$ cat config.mk
export PLATFORM = ihp-sg13g2
export DESIGN_NAME = game_sequencer_flat
export DESIGN_NICKNAME = d
export VERILOG_FILES = /design/src/rtl/game_pkg.sv /design/src/rtl/game_sequencer_if.sv /design/src/rtl/tick_gen.sv /design/src/rtl/game_sequencer.sv /design/src/flat_wrapper.sv
export SDC_FILE = /design/constraint.sdc
export NUM_CORES = 1
export LEC_CHECK = 0
export BUFFER_PORTS_ARGS = -buffer_cell sg13g2_buf_2
export CORE_MARGIN = 20
export CORE_UTILIZATION = 40
export DETAILED_ROUTE_END_ITERATION = 16
export PLACE_DENSITY_LB_ADDON = 0.25
export SLEW_MARGIN = 15
export SYNTH_ARGS = -nofsm -noshare
export SYNTH_HDL_FRONTEND = slang
export SYNTH_SLANG_ARGS = --single-unit
$ cat constraint.sdc
create_clock -name clk -period 1.94 [get_ports clk]
set_input_delay 0.097 -clock clk [delete_from_list [all_inputs] [get_ports clk]]
set_output_delay 0.097 -clock clk [all_outputs]
set_load 0.05 [all_outputs]
$ cat src/rtl/game_pkg.sv
// game_pkg: shared state encoding, pixel-grid type and score column for the
// 8x8 LED-matrix Flappy Bird controller.
package game_pkg;
   typedef enum logic [1:0] {IDLE = 2'd0, PLAY = 2'd1, DEAD = 2'd2, CLEAR = 2'd3} game_state_t;
   typedef logic [7:0][7:0] grid_t;
   localparam int SCORE_COL = 6;
endpackage

$ cat src/rtl/game_sequencer_if.sv
// game_sequencer_if: game controller bus between the sequencer (master) and
// the board logic (slave).
interface game_sequencer_if;
   import game_pkg::*;
   logic       flap;
   grid_t      green_array;
   grid_t      red_array;
   logic       score_carry;
   logic       scroll_en;
   logic       score_en;
   logic       bird_up;
   logic       bird_down;
   logic       score_clr;
   logic       game_over;
   logic [1:0] state_o;
   modport master (
      input  flap, green_array, red_array, score_carry,
      output scroll_en, score_en, bird_up, bird_down, score_clr, game_over, state_o
   );
   modport slave (
      output flap, green_array, red_array, score_carry,
      input  scroll_en, score_en, bird_up, bird_down, score_clr, game_over, state_o
   );
endinterface

$ cat src/rtl/tick_gen.sv
// tick_gen: programmable divider; tick is combinational and fires when the
// count reaches div-1 (or already exceeds it after div shrinks).
module tick_gen #(
   parameter int CW = 26
) (
   input  logic          clk,
   input  logic          reset,
   input  logic          run,
   input  logic          clr,
   input  logic [CW-1:0] div,
   output logic          tick
);
   logic [CW-1:0] cnt;
   assign tick = run && cnt >= div - CW'(1);
   always_ff @(posedge clk or posedge reset)
      if (reset) cnt <= '0;
      else cnt <= (clr || tick) ? '0 : run ? cnt + CW'(1) : cnt;
endmodule

$ cat src/rtl/game_sequencer.sv
// game_sequencer: Flappy Bird phase FSM, tick pulses, collision and score clear.
// Define GAME_SEQUENCER_SPEEDUP_EN to shorten the tick period on each score carry.
module game_sequencer
   import game_pkg::*;
#(
   parameter int TICK_DIV = 25_000_000,
   parameter int MIN_DIV  = 5_000_000,
   parameter int DIV_STEP = 2_500_000,
   parameter int CW       = 26
) (
   input logic               clk,
   input logic               reset,
   game_sequencer_if.master  bus
);
   game_state_t   state, state_n;
   logic [CW-1:0] cur_div;
   logic          flap_seen, flap_seen_n, tick, play, collide, fly;
   assign play    = state == PLAY;
   assign collide = play && |(bus.red_array & bus.green_array);
   assign fly     = play && !collide && bus.flap;
   tick_gen #(.CW(CW)) u_tick (
      .clk   (clk),
      .reset (reset),
      .run   (play && !collide),
      .clr   (state == IDLE || state == CLEAR),
      .div   (cur_div),
      .tick  (tick)
   );
   always_comb begin
      state_n     = state;
      flap_seen_n = flap_seen;
      state_n     = (state == IDLE && bus.flap) ? PLAY  :
                    collide                     ? DEAD  :
                    (state == DEAD && bus.flap) ? CLEAR :
                    (state == CLEAR)            ? IDLE  : state;
      flap_seen_n = (state == CLEAR || tick) ? 1'b0 : fly ? 1'b1 : flap_seen;
   end
   always_ff @(posedge clk or posedge reset)
      if (reset) begin
         state         <= IDLE;
         flap_seen     <= 1'b0;
         bus.scroll_en <= 1'b0;
         bus.score_en  <= 1'b0;
         bus.bird_up   <= 1'b0;
         bus.bird_down <= 1'b0;
         bus.score_clr <= 1'b0;
         bus.game_over <= 1'b0;
         bus.state_o   <= IDLE;
      end else begin
         state         <= state_n;
         flap_seen     <= flap_seen_n;
         bus.scroll_en <= tick;
         bus.score_en  <= tick;
         bus.bird_up   <= fly;
         // a flap landing on the tick itself suppresses that tick's gravity step
         bus.bird_down <= tick && !flap_seen && !bus.flap;
         bus.score_clr <= state == CLEAR;
         bus.game_over <= state_n == DEAD;
         bus.state_o   <= state_n;
      end
`ifdef GAME_SEQUENCER_SPEEDUP_EN
   localparam logic [CW:0] FLOOR = (CW+1)'(MIN_DIV + DIV_STEP);
   always_ff @(posedge clk or posedge reset)
      if (reset) cur_div <= CW'(TICK_DIV);
      else if (state == CLEAR) cur_div <= CW'(TICK_DIV);
      else if (play && bus.score_carry)
         cur_div <= ({1'b0, cur_div} >= FLOOR) ? cur_div - CW'(DIV_STEP) : CW'(MIN_DIV);
`else
   assign cur_div = CW'(TICK_DIV);
`endif
endmodule
$ cat src/flat_wrapper.sv
// flat-port wrapper written by rule: the top's interface ports become plain ports
module game_sequencer_flat import game_pkg::*;
#(
   parameter int TICK_DIV = 25_000_000,
   parameter int MIN_DIV  = 5_000_000,
   parameter int DIV_STEP = 2_500_000,
   parameter int CW       = 26
)
  (clk, reset, bus_flap, bus_green_array, bus_red_array, bus_score_carry, bus_scroll_en, bus_score_en, bus_bird_up, bus_bird_down, bus_score_clr, bus_game_over, bus_state_o);
  game_sequencer_if bus_i ();
  input logic clk;
  input logic reset;
  input wire logic [$bits(bus_i.flap)-1:0] bus_flap;
  input wire logic [$bits(bus_i.green_array)-1:0] bus_green_array;
  input wire logic [$bits(bus_i.red_array)-1:0] bus_red_array;
  input wire logic [$bits(bus_i.score_carry)-1:0] bus_score_carry;
  output wire logic [$bits(bus_i.scroll_en)-1:0] bus_scroll_en;
  output wire logic [$bits(bus_i.score_en)-1:0] bus_score_en;
  output wire logic [$bits(bus_i.bird_up)-1:0] bus_bird_up;
  output wire logic [$bits(bus_i.bird_down)-1:0] bus_bird_down;
  output wire logic [$bits(bus_i.score_clr)-1:0] bus_score_clr;
  output wire logic [$bits(bus_i.game_over)-1:0] bus_game_over;
  output wire logic [$bits(bus_i.state_o)-1:0] bus_state_o;
  assign bus_i.flap = bus_flap;
  assign bus_i.green_array = bus_green_array;
  assign bus_i.red_array = bus_red_array;
  assign bus_i.score_carry = bus_score_carry;
  assign bus_scroll_en = bus_i.scroll_en;
  assign bus_score_en = bus_i.score_en;
  assign bus_bird_up = bus_i.bird_up;
  assign bus_bird_down = bus_i.bird_down;
  assign bus_score_clr = bus_i.score_clr;
  assign bus_game_over = bus_i.game_over;
  assign bus_state_o = bus_i.state_o;
  game_sequencer #(.TICK_DIV(TICK_DIV), .MIN_DIV(MIN_DIV), .DIV_STEP(DIV_STEP), .CW(CW)) u_core (.clk(clk), .reset(reset), .bus(bus_i));
endmodule
After elaboration in Yosys (flattened, before gate mapping)
Index checks and enable logic that the tools add are counted.
{ "op_classes": {"add_sub_neg": 1, "magnitude_cmp": 1, "eq_ne": 4, "muxes": 8, "n_bitwise": 1, "reduce_logical": 18} }
{ "op_table": {"columns": ["operator", "n"], "rows": [
  ["64-bit bitwise AND", 1],
  ["64-bit OR reduction", 1],
  ["26-bit two-way mux", 2],
  ["26-bit by 1-bit adder with 26-bit output, second input constant", 1],
  ["26-bit by 25-bit >= comparator with 1-bit output, second input constant", 1],
  ["1-bit logical AND", 8],
  ["2-bit two-way mux", 4],
  ["2-bit == test, second input constant", 3],
  ["2-bit nonzero test", 2],
  ["1-bit zero test", 3],
  ["1-bit logical OR", 3],
  ["2-bit by 1-bit == test with 1-bit output, second input constant", 1],
  ["2-bit zero test", 1],
  ["1-bit two-way mux", 2]
]} }
{ "totals": {"reg_bits": 34, "inputBits": 132, "output_inout_bits": 8, "wordCells": 41} }

Depth between registers and ports, before layout
Gate-level depths: netlist of run 1.
{ "depth": {"ltp_word": 8, "depth_mapped": 10, "mapped_depth_nobuf": 7} }

By module
A second synthesis of run 1 with hierarchy kept.
{ "hier_totals": {"hier_cells": 567, "area_unflattened_um2": 7037.4} }
{ "modules_own_cells": {"columns": ["module", "n_inst", "cells_per_inst", "area_per_inst_um2", "seq_area_each_um2"], "rows": [
  ["tick_gen", 1, 491, 5966.2, 1273.7],
  ["game_sequencer", 1, 76, 1071.1, 391.9]
]} }

Least setup slack after synthesis of run 1
OpenSTA, ideal clock, no wires.
{ "synth_timing": {"path_type": "register -> register", "from": "register u_core.bus.state_o[0] (netlist name)", "to": "register u_core.u_tick.cnt[21]", "arrival_time_ns": 1.356, "path_slack_ns": 0.453, "path_stages_with_launch": 11, "path_cell_list": "dfrbpq_1 nand2b_1 buf_4 nand2b_1 inv_1 nand4_1 and2_1 buf_8 buf_16 o21ai_1 a22oi_1"} }
{ "synth_lines": {"columns": ["element", "line_no", "rtl"], "rows": [
  ["end signal, assigned", "tick_gen.sv:17", "else cnt <= (clr || tick) ? '0 : run ? cnt + CW'(1) : cnt;"],
  ["end, declared", "tick_gen.sv:13", "logic [CW-1:0] cnt;"]
]} }

Worst setup path after layout of run 1
{ "layout_timing": {"from": "register u_core.u_tick.cnt[3]", "to": "register u_core.u_tick.cnt[12]"} }
{ "layout_via": {"elab_chain_len": 4, "elab_cells_between_ends": 7, "classes_between": "add/sub: 1; order compare: 1; mux: 2; reduce/logical: 3"} }
{ "layout_lines": {"columns": ["element", "line_no", "rtl"], "rows": [
  ["26-bit by 25-bit >= comparator with 1-bit output", "tick_gen.sv:14", "assign tick = run && cnt >= div - CW'(1);"],
  ["1-bit logical AND", "tick_gen.sv:14", null],
  ["1-bit logical OR", "tick_gen.sv:17", null],
  ["26-bit two-way mux or 2-bit nonzero test (tied branches)", null, null]
]} }
Parallel ways exist; a longest one is shown, timed or not. The select of a mux whose other input is x is not followed.
A chain may end at the register's enable or synchronous reset.

==> flow_summary.toml, run 1 <==
[outcome]
status = "completed"

[timing]
setup_tns_ps = 0
fin_ws_ps = 275
rsz0062_at_grt = "false"
slew_headroom = 0.897
fin_skew_ps = 7.81
hold_viol_final = 0
period_needed_ps = 1670
post-route-period-util = 0.858
drv_fanout = 0
slew_viol_final = 0
setup_viol = 0
fmaxAchievable_mhz = 601
worst_pin_slew_ps = 258

[drt]
routed_wl_mm = 12.1
wl_per_cell_um = 30.4
drc = 0
ant_nets = 0
first_pass_iters = 7
dr_total_vias = 2505
via_per_inst = 6.31
drtIter0Drc = 160

[floorplan]
tapCellCount = 0
core_area_sq_mm = 0.00916
die_area_sq_mm = 0.0188
ioPinCount = 140
rows = 25
die_w_um = 137
die_h_um = 137
start_util = 0.412

[setup_path]
cp-start-kind = "register"
arrival_ps = 1760
critical_path.max_fanout = 7
end_kind = "register"
cp.required_ps = 2030
path_class = "reg2reg"

[synth]
syn_avg_cell_area_sq_um = 15.7
ys_seq_area_frac = 0.441
yosysTopAreaCellShare = 0.441
synth_fp_nets = 373
synth_area_leaders = "dfrbpq_1 (44%), a22oi_1 (15%), o21ai_1 (5.0%), or3_1 (4.4%), a21oi_1 (4.1%)"
ys.flop_type = "dfrbpq_1"
yosys_register_bits = 34
synth_top_area_cell = "dfrbpq_1"
yosysMostFrequentCell = "a22oi_1"
netlist_instances = 241
yosysWarnings = 1
synth_cell_types = 30
synth_comb_area_leader = "compound AO/OA/AOI/OAI gates"
syn-cell-area_sq_mm = 0.00378
muxShareOfSynthArea = 0
synth_xor_area_frac = 0.0231
synth_compound_area_frac = 0.241
synth_simple_gate_area_frac = 0.223
ys_top_cells_by_count = "a22oi_1 (51), dfrbpq_1 (34), o21ai_1 (21)"

[clock_network]
ctsRootBufferMaster = "buf_4"
numClockSinks = 34
cts_buffers = 9
clkLatencyLatePin_ps = 220
postCtsHoldBufs = 0
post_cts_resized = 0
cts.htree.levels = 3
clockBufferDepth = 2
cts_setup_buffers = 0
clkTransAtPathRegs_ps = 40
cts_tree = "done"

[finish]
n_antenna_cell = 0
synthToLayoutAreaGrowth_pct = 35.7
final_layout_size_suffix_gt1_frac = 0.380
nets = 525

[global_route]
grt_pass1_wl_mm = 17.6
grt_remaining_overflow = 0
track_usage = 0.0866
grt_antenna_before_repair = 0
grt_pass1_vias = 2468
grt_start_max_net_pins = 9

[placement]
place_hpwl_mm = 10.4
pre_cts_slack_ps = 269
routabilityCongestion = 0.538
io_buffers = 138

[power_and_ir_drop]
irDropWorstVdd_mv = 4.13
leakage_uw = 0.276
pwr_density_cell_mw_per_mm2 = 297

[worst_hold_path]
holdCritPathClass = "in2reg"

[job]
cap_violations = 0
[sequential cells by signal (all words and copies together) (netlist names)]
name / count
u_core.flap_seen: 1
u_core.bus.state_o: 2
u_core.bus.score_clr: 1
u_core.bus.game_over: 1
u_core.bus.bird_up: 1
u_core.u_tick.cnt: 26
u_core.bus.scroll_en: 1
u_core.bus.bird_down: 1
[metrics by stage]
step / utilization / total power, uW / cell area, sq um / std cells / hold slack (ps)
4_1_cts: 0.560 / 1540 / 5130 / 397 / 37.1
5_1_grt: 0.560 / 1580 / 5130 / 397 / 32.7
3_3_place_gp: 0.542 / 1180 / 4960 / 382 / 274
6_report: 0.560 / 1520 / 5130 / 397 / 50.6
2_1_floorplan: - / 1080 / 3780 / 241 / 184
3_5_place_dp: 0.542 / 1190 / 4960 / 382 / 276
[metal layers]
layer | vias up | global-route usage | wire (um)
Metal1 | 1252 | - | -
Metal5 | - | 0.00393 | 183
Metal3 | 100 | 0.0940 | 3590
Metal2 | 1142 | 0.261 | 7380
Metal4 | 11 | 0.0111 | 929
[cell type report]
type,instances,area [sq um]
Fill cell,535,4040
Sequential cell,34,1670
Clock buffer,9,131
Clock inverter,6,32.7
Multi-Input combinational cell,178,1840
Inverter,15,81.6
Timing Repair Buffer,155,1380
[power breakdown]
part,internal [uW],total (uW),switching (uW)
combinational,101,214,114
sequential,960,965,5.15
clock,179,344,165
[layout by cell type (no fill, tap or decap)]
cell	instances
a21o_1	1
a21oi_1	17
a22oi_1	51
and2_1	7
and3_1	3
and3_2	1
and4_1	2
and4_2	1
buf_1	17
buf_2	138
buf_4	9
dfrbpq_1	34
inv_1	21
nand2_1	14
nand2b_1	4
nand3_1	11
nand3b_1	3
nand4_1	11
nor2_1	4
nor2b_1	2
nor3_1	3
nor4_1	1
nor4_2	1
o21ai_1	21
or3_1	13
or3_2	1
xnor2_1	6
[cells by family after synthesis]
logic type | Yosys count
AO/OA/AOI/OAI | 90
AND/OR/NAND/NOR | 82
flip-flops | 34
buffers and inverters | 29
XOR/XNOR | 6
[path summary, 6_finish.rpt]
check	from	cells past startpoint	slack [ps]	end
setup / recovery	u_core.u_tick.cnt[3]$_DFFE_PP0P_	8	270	u_core.u_tick.cnt[12]$_DFFE_PP0P_
hold / removal	bus_flap	2	50	u_core.bus.bird_up$_DFF_PP0_
setup reg to reg	u_core.u_tick.cnt[3]$_DFFE_PP0P_	8	270	u_core.u_tick.cnt[12]$_DFFE_PP0P_
hold reg to reg	u_core.flap_seen$_DFFE_PP0P_	2	290	u_core.flap_seen$_DFFE_PP0P_
max in group asynchronous	reset	3	1400	u_core.u_tick.cnt[23]$_DFFE_PP0P_
min in group asynchronous	reset	2	210	u_core.bus.bird_up$_DFF_PP0_
[worst max-delay path, stage by stage (launching register included)]
cell      delay (ps)
dfrbpq_1         210
and4_2           230
and3_2           170
and3_1           140
nand4_1          190
and2_1           200
buf_1            160
or3_1            170
a22oi_1           60
No activity file was read; power rests on OpenSTA's default activity.
==> run 2: changes to the inputs <==
==> constraint.sdc (replaced) <==
create_clock -name clk -period 1.71 [get_ports clk]
set_input_delay 0.0855 -clock clk [delete_from_list [all_inputs] [get_ports clk]]
set_output_delay 0.0855 -clock clk [all_outputs]
set_load 0.05 [all_outputs]
==> flow_summary.toml, run 2 (synthesis gave the netlist of run 1 again) <==
[outcome]
status = "completed"

[timing]
slew_headroom = 0.899
hold_viol_final = 0
period_needed_ps = 1580
drv_fanout = 0
slew_viol_final = 0
rsz0062_at_grt = "false"
fmaxAchievable_mhz = 632
post-route-period-util = 0.926
setup_tns_ps = 0
worst_pin_slew_ps = 253
setup_viol = 0
fin_skew_ps = 5.49
hold_ws_ps = 32.2

[drt]
ant_nets = 0
dr_wl_metal4_um = 806
drc = 0
drtIter0Drc = 158
first_pass_iters = 4
dr_total_vias = 2400
wl_per_cell_um = 29.8
wl_metal2_mm = 7.27
routed_wl_mm = 11.9
route.metal3.wl_mm = 3.68
via_per_inst = 6.00

[clock_network]
cts.htree.levels = 3
cts_tree = "done"
clockBufferDepth = 2
cts_buffers = 9
numClockSinks = 34
ctsRootBufferMaster = "buf_4"
post_cts_resized = 0
clkLatencyLatePin_ps = 230
cts_setup_buffers = 0
clkTransAtPathRegs_ps = 40
postCtsHoldBufs = 0

[global_route]
grt_start_max_net_pins = 9
grt_pass1_wl_mm = 17.3
grt_pass1_vias = 2407
grt_antenna_before_repair = 0
track_usage = 0.0857
grt_remaining_overflow = 0

[setup_path]
end_kind = "register"
cp.required_ps = 1810
cp-start-kind = "register"
critical_path.max_fanout = 7
path_class = "reg2reg"
arrival_ps = 1690

[floorplan]
tapCellCount = 0
ioPinCount = 140
die_h_um = 137
start_util = 0.412
core_area_sq_mm = 0.00916
die_w_um = 137
die_area_sq_mm = 0.0188
rows = 25

[finish]
final_cell_area_sq_mm = 0.00516
top_regs = "u_core.u_tick.cnt (26), u_core.bus.state_o (2)"
largest-register = "u_core.u_tick.cnt"
n_antenna_cell = 0
final_common_cell = "buf_2"
final_cell_mix = "buf_2 (144), a22oi_1 (51), dfrbpq_1 (34), inv_1 (21), o21ai_1 (21)"
nets = 528
final_util = 0.563
synthToLayoutAreaGrowth_pct = 36.6
final_layout_size_suffix_gt1_frac = 0.393
largest_reg_flops = 26

[placement]
place_hpwl_mm = 10.1
io_buffers = 138
dpl_cell_area_sq_mm = 0.00497
routabilityCongestion = 0.529

[job]
cap_violations = 0

[power_and_ir_drop]
irDropWorstVdd_mv = 3.07
pwr_density_cell_mw_per_mm2 = 339
leakage_uw = 0.273

[worst_hold_path]
holdCritPathClass = "in2reg"
-- run 2: cell types whose count changed in the layout (fill, tap and decap cells not counted), sizes merged --
| cell | change |
|---|---|
| buf | +3 |
-- run 2: routing by layer --
layer	vias to the layer above	global-route usage	share of wire
Metal2	1066	0.256	0.61
Metal1	1254	-	-
Metal3	72	0.0935	0.31
Metal4	8	0.0123	0.068
Metal5	-	0.00393	0.013
-- run 2: per-stage QoR --
step	power, uW	instances	setup WS, ps
floorplan	1220	241	223
CTS	1750	397	72.6
global route	1810	400	47.5
finish	1750	400	127
detailed placement	1350	382	101
global placement	1350	382	127
-- run 2: final cells by class --
type,instances,area (sq um)
clock buffer,9,131
timing repair buffer,158,1410
multi-input combinational,178,1840
inverter,15,81.6
clock inverter,6,32.7
sequential,34,1670
fill,540,4000
-- run 2: final timing paths --
kind                       depth (start not counted)                           endpoint  slack, ps                             start
setup / recovery                                   8  u_core.u_tick.cnt[22]$_DFFE_PP0P_        130  u_core.u_tick.cnt[1]$_DFFE_PP0P_
hold / removal                                     2       u_core.bus.bird_up$_DFF_PP0_         30                          bus_flap
setup reg to reg                                   8  u_core.u_tick.cnt[22]$_DFFE_PP0P_        130  u_core.u_tick.cnt[1]$_DFFE_PP0P_
hold reg to reg                                    2       u_core.flap_seen$_DFFE_PP0P_        290      u_core.flap_seen$_DFFE_PP0P_
max in group asynchronous                          3  u_core.u_tick.cnt[10]$_DFFE_PP0P_       1190                             reset
min in group asynchronous                          2  u_core.u_tick.cnt[22]$_DFFE_PP0P_        200                             reset
-- run 2: critical path: stages (launching register included) --
cell and delay [ps]:
dfrbpq_1 220, and4_2 220, and3_2 180, and3_1 130
nand4_1 160, and2_1 190, buf_2 140, or3_1 150
a22oi_1 60
-- run 2: report_power, final --
part	internal, uW	total, uW	switching (uW)
sequential	1090	1090	6.45
clock	203	404	201
combinational	118	248	130
total	1410	1750	338
==> run 3: changes to the inputs <==
--- a/config.mk
+++ b/config.mk
@@ -7,7 +7,7 @@
 export LEC_CHECK = 0
 export BUFFER_PORTS_ARGS = -buffer_cell sg13g2_buf_2
 export CORE_MARGIN = 20
-export CORE_UTILIZATION = 40
+export CORE_UTILIZATION = 35
 export DETAILED_ROUTE_END_ITERATION = 16
 export PLACE_DENSITY_LB_ADDON = 0.25
 export SLEW_MARGIN = 15
==> flow_summary.toml, run 3 (synthesis gave the netlist of run 1 again) <==
[outcome]
status = "completed"

[timing]
slew_headroom = 0.890
post-route-period-util = 0.915
rsz0062_at_grt = "false"
fmaxAchievable_mhz = 639
setup_tns_ps = 0
period_needed_ps = 1560
drv_fanout = 0
worst_pin_slew_ps = 275
setup_viol = 0
slew_viol_final = 0
fin_skew_ps = 5.15
hold_viol_final = 0
hold_ws_ps = 35.4

[finish]
fillerInstances = 659
n_antenna_cell = 0
final_cell_mix = "buf_2 (144), a22oi_1 (51), dfrbpq_1 (34), inv_1 (21), o21ai_1 (21)"
final_layout_size_suffix_gt1_frac = 0.395
final_util = 0.507
synthToLayoutAreaGrowth_pct = 36.6
largest_reg_flops = 26
largest-register = "u_core.u_tick.cnt"
nets = 528
top_regs = "u_core.u_tick.cnt (26), u_core.bus.state_o (2)"
final_common_cell = "buf_2"

[setup_path]
cp_slowest_cell = "dfrbpq_1"
path_class = "reg2reg"
cp-start-kind = "register"
cp.required_ps = 1800
cp_slowest_stage_delay_ps = 220
critical_path.max_fanout = 8
arrival_ps = 1660
reg2reg_slack_ps = 150
end_kind = "register"
crit_chain = "and4_2, and3_2, and3_1, nand4_1, and2_2, buf_1, or3_1, a22oi_1"

[worst_hold_path]
holdCritPathClass = "in2reg"

[drt]
drtIter0Drc = 97
first_pass_iters = 4
via_per_inst = 6.06
dr_total_vias = 2422
drc = 0
routed_wl_mm = 12.0
ant_nets = 0
wl_per_cell_um = 30.0

[clock_network]
ctsRootBufferMaster = "buf_4"
clkLatencyLatePin_ps = 220
clkTransAtPathRegs_ps = 40
cts.htree.levels = 3
cts_tree = "done"
cts_buffers = 9
clockBufferDepth = 2
numClockSinks = 34

[global_route]
grt_start_max_net_pins = 9
grt_pass1_vias = 2436
grt_pass1_wl_mm = 17.3
grt_remaining_overflow = 0
track_usage = 0.0789
grt_antenna_before_repair = 0

[placement]
io_buffers = 138
place_hpwl_mm = 10.3
routabilityCongestion = 0.487

[job]
cap_violations = 0

[floorplan]
tapCellCount = 0
die_w_um = 144
die_area_sq_mm = 0.0207
core_area_sq_mm = 0.0102
die_h_um = 144
ioPinCount = 140
rows = 26
start_util = 0.371

[power_and_ir_drop]
pwr_density_cell_mw_per_mm2 = 338
irDropWorstVdd_mv = 3.38
leakage_uw = 0.330
-- run 3: changes by cell type in the layout (fill, tap and decap cells not counted) --
cell	previous run	this run
and2_2	0	1
and2_1	7	6
-- run 3: repair_timing --
| item | in CTS | in global routing |
|---|---|---|
| setup endpoints to repair | 0 | 19 |
| hold buffers | 0 | 0 |
| resized for setup | 0 | 1 |
| setup buffers | 0 | 1 |
-- run 3: final cells by class --
| cell class | instances | area (sq um) | area share |
|---|---|---|---|
| multi-input combinational | 178 | 1840 | 0.357 |
| inverter | 15 | 81.6 | 0.0158 |
| sequential | 34 | 1670 | 0.323 |
| clock inverter | 6 | 32.7 | 0.00633 |
| clock buffer | 9 | 131 | 0.0253 |
| timing repair buffer | 158 | 1410 | 0.273 |
-- run 3: per-layer routing --
metal | GRT usage | wire length [um] | up-vias | part of all wire
Metal2 | 0.238 | 7820 | 1114 | 0.65
Metal5 | 0 | 0 | - | 0
Metal3 | 0.0950 | 3940 | 51 | 0.33
Metal4 | 0 | 249 | 0 | 0.021
Metal1 | - | - | 1257 | -
-- run 3: worst paths after layout --
check,endpoint,cells past startpoint,startpoint
max in group asynchronous,u_core.u_tick.cnt[10]$_DFFE_PP0P_,4,reset
worst max register to register,u_core.u_tick.cnt[22]$_DFFE_PP0P_,8,u_core.u_tick.cnt[1]$_DFFE_PP0P_
min in group asynchronous,u_core.bus.bird_down$_DFF_PP0_,2,reset
worst min register to register,u_core.flap_seen$_DFFE_PP0P_,2,u_core.flap_seen$_DFFE_PP0P_
worst min-delay path,u_core.bus.bird_up$_DFF_PP0_,2,bus_flap
worst max-delay path,u_core.u_tick.cnt[22]$_DFFE_PP0P_,8,u_core.u_tick.cnt[1]$_DFFE_PP0P_
-- run 3: critical path: cells and delay by family (launching register included) --
kind            cells  cell delay [ps]
compound gates      1               60
simple gates        6             1030
flops               1              220
buf+inv             1              130
-- run 3: power by group --
part           internal, uW  switching (uW)  total, uW
sequential             1090            5.89       1090
clock                   203             196        400
combinational           119             131        250
-- run 3: stage by stage --
step,power (uW),std cells,area [sq um],worst slack (ps)
floorplan,1220,241,3780,223
finish,1740,400,5160,146
CTS,1750,399,5150,89.8
global placement,1350,384,4990,124
global route,1800,400,5160,26.5
detailed placement,1350,384,4990,121
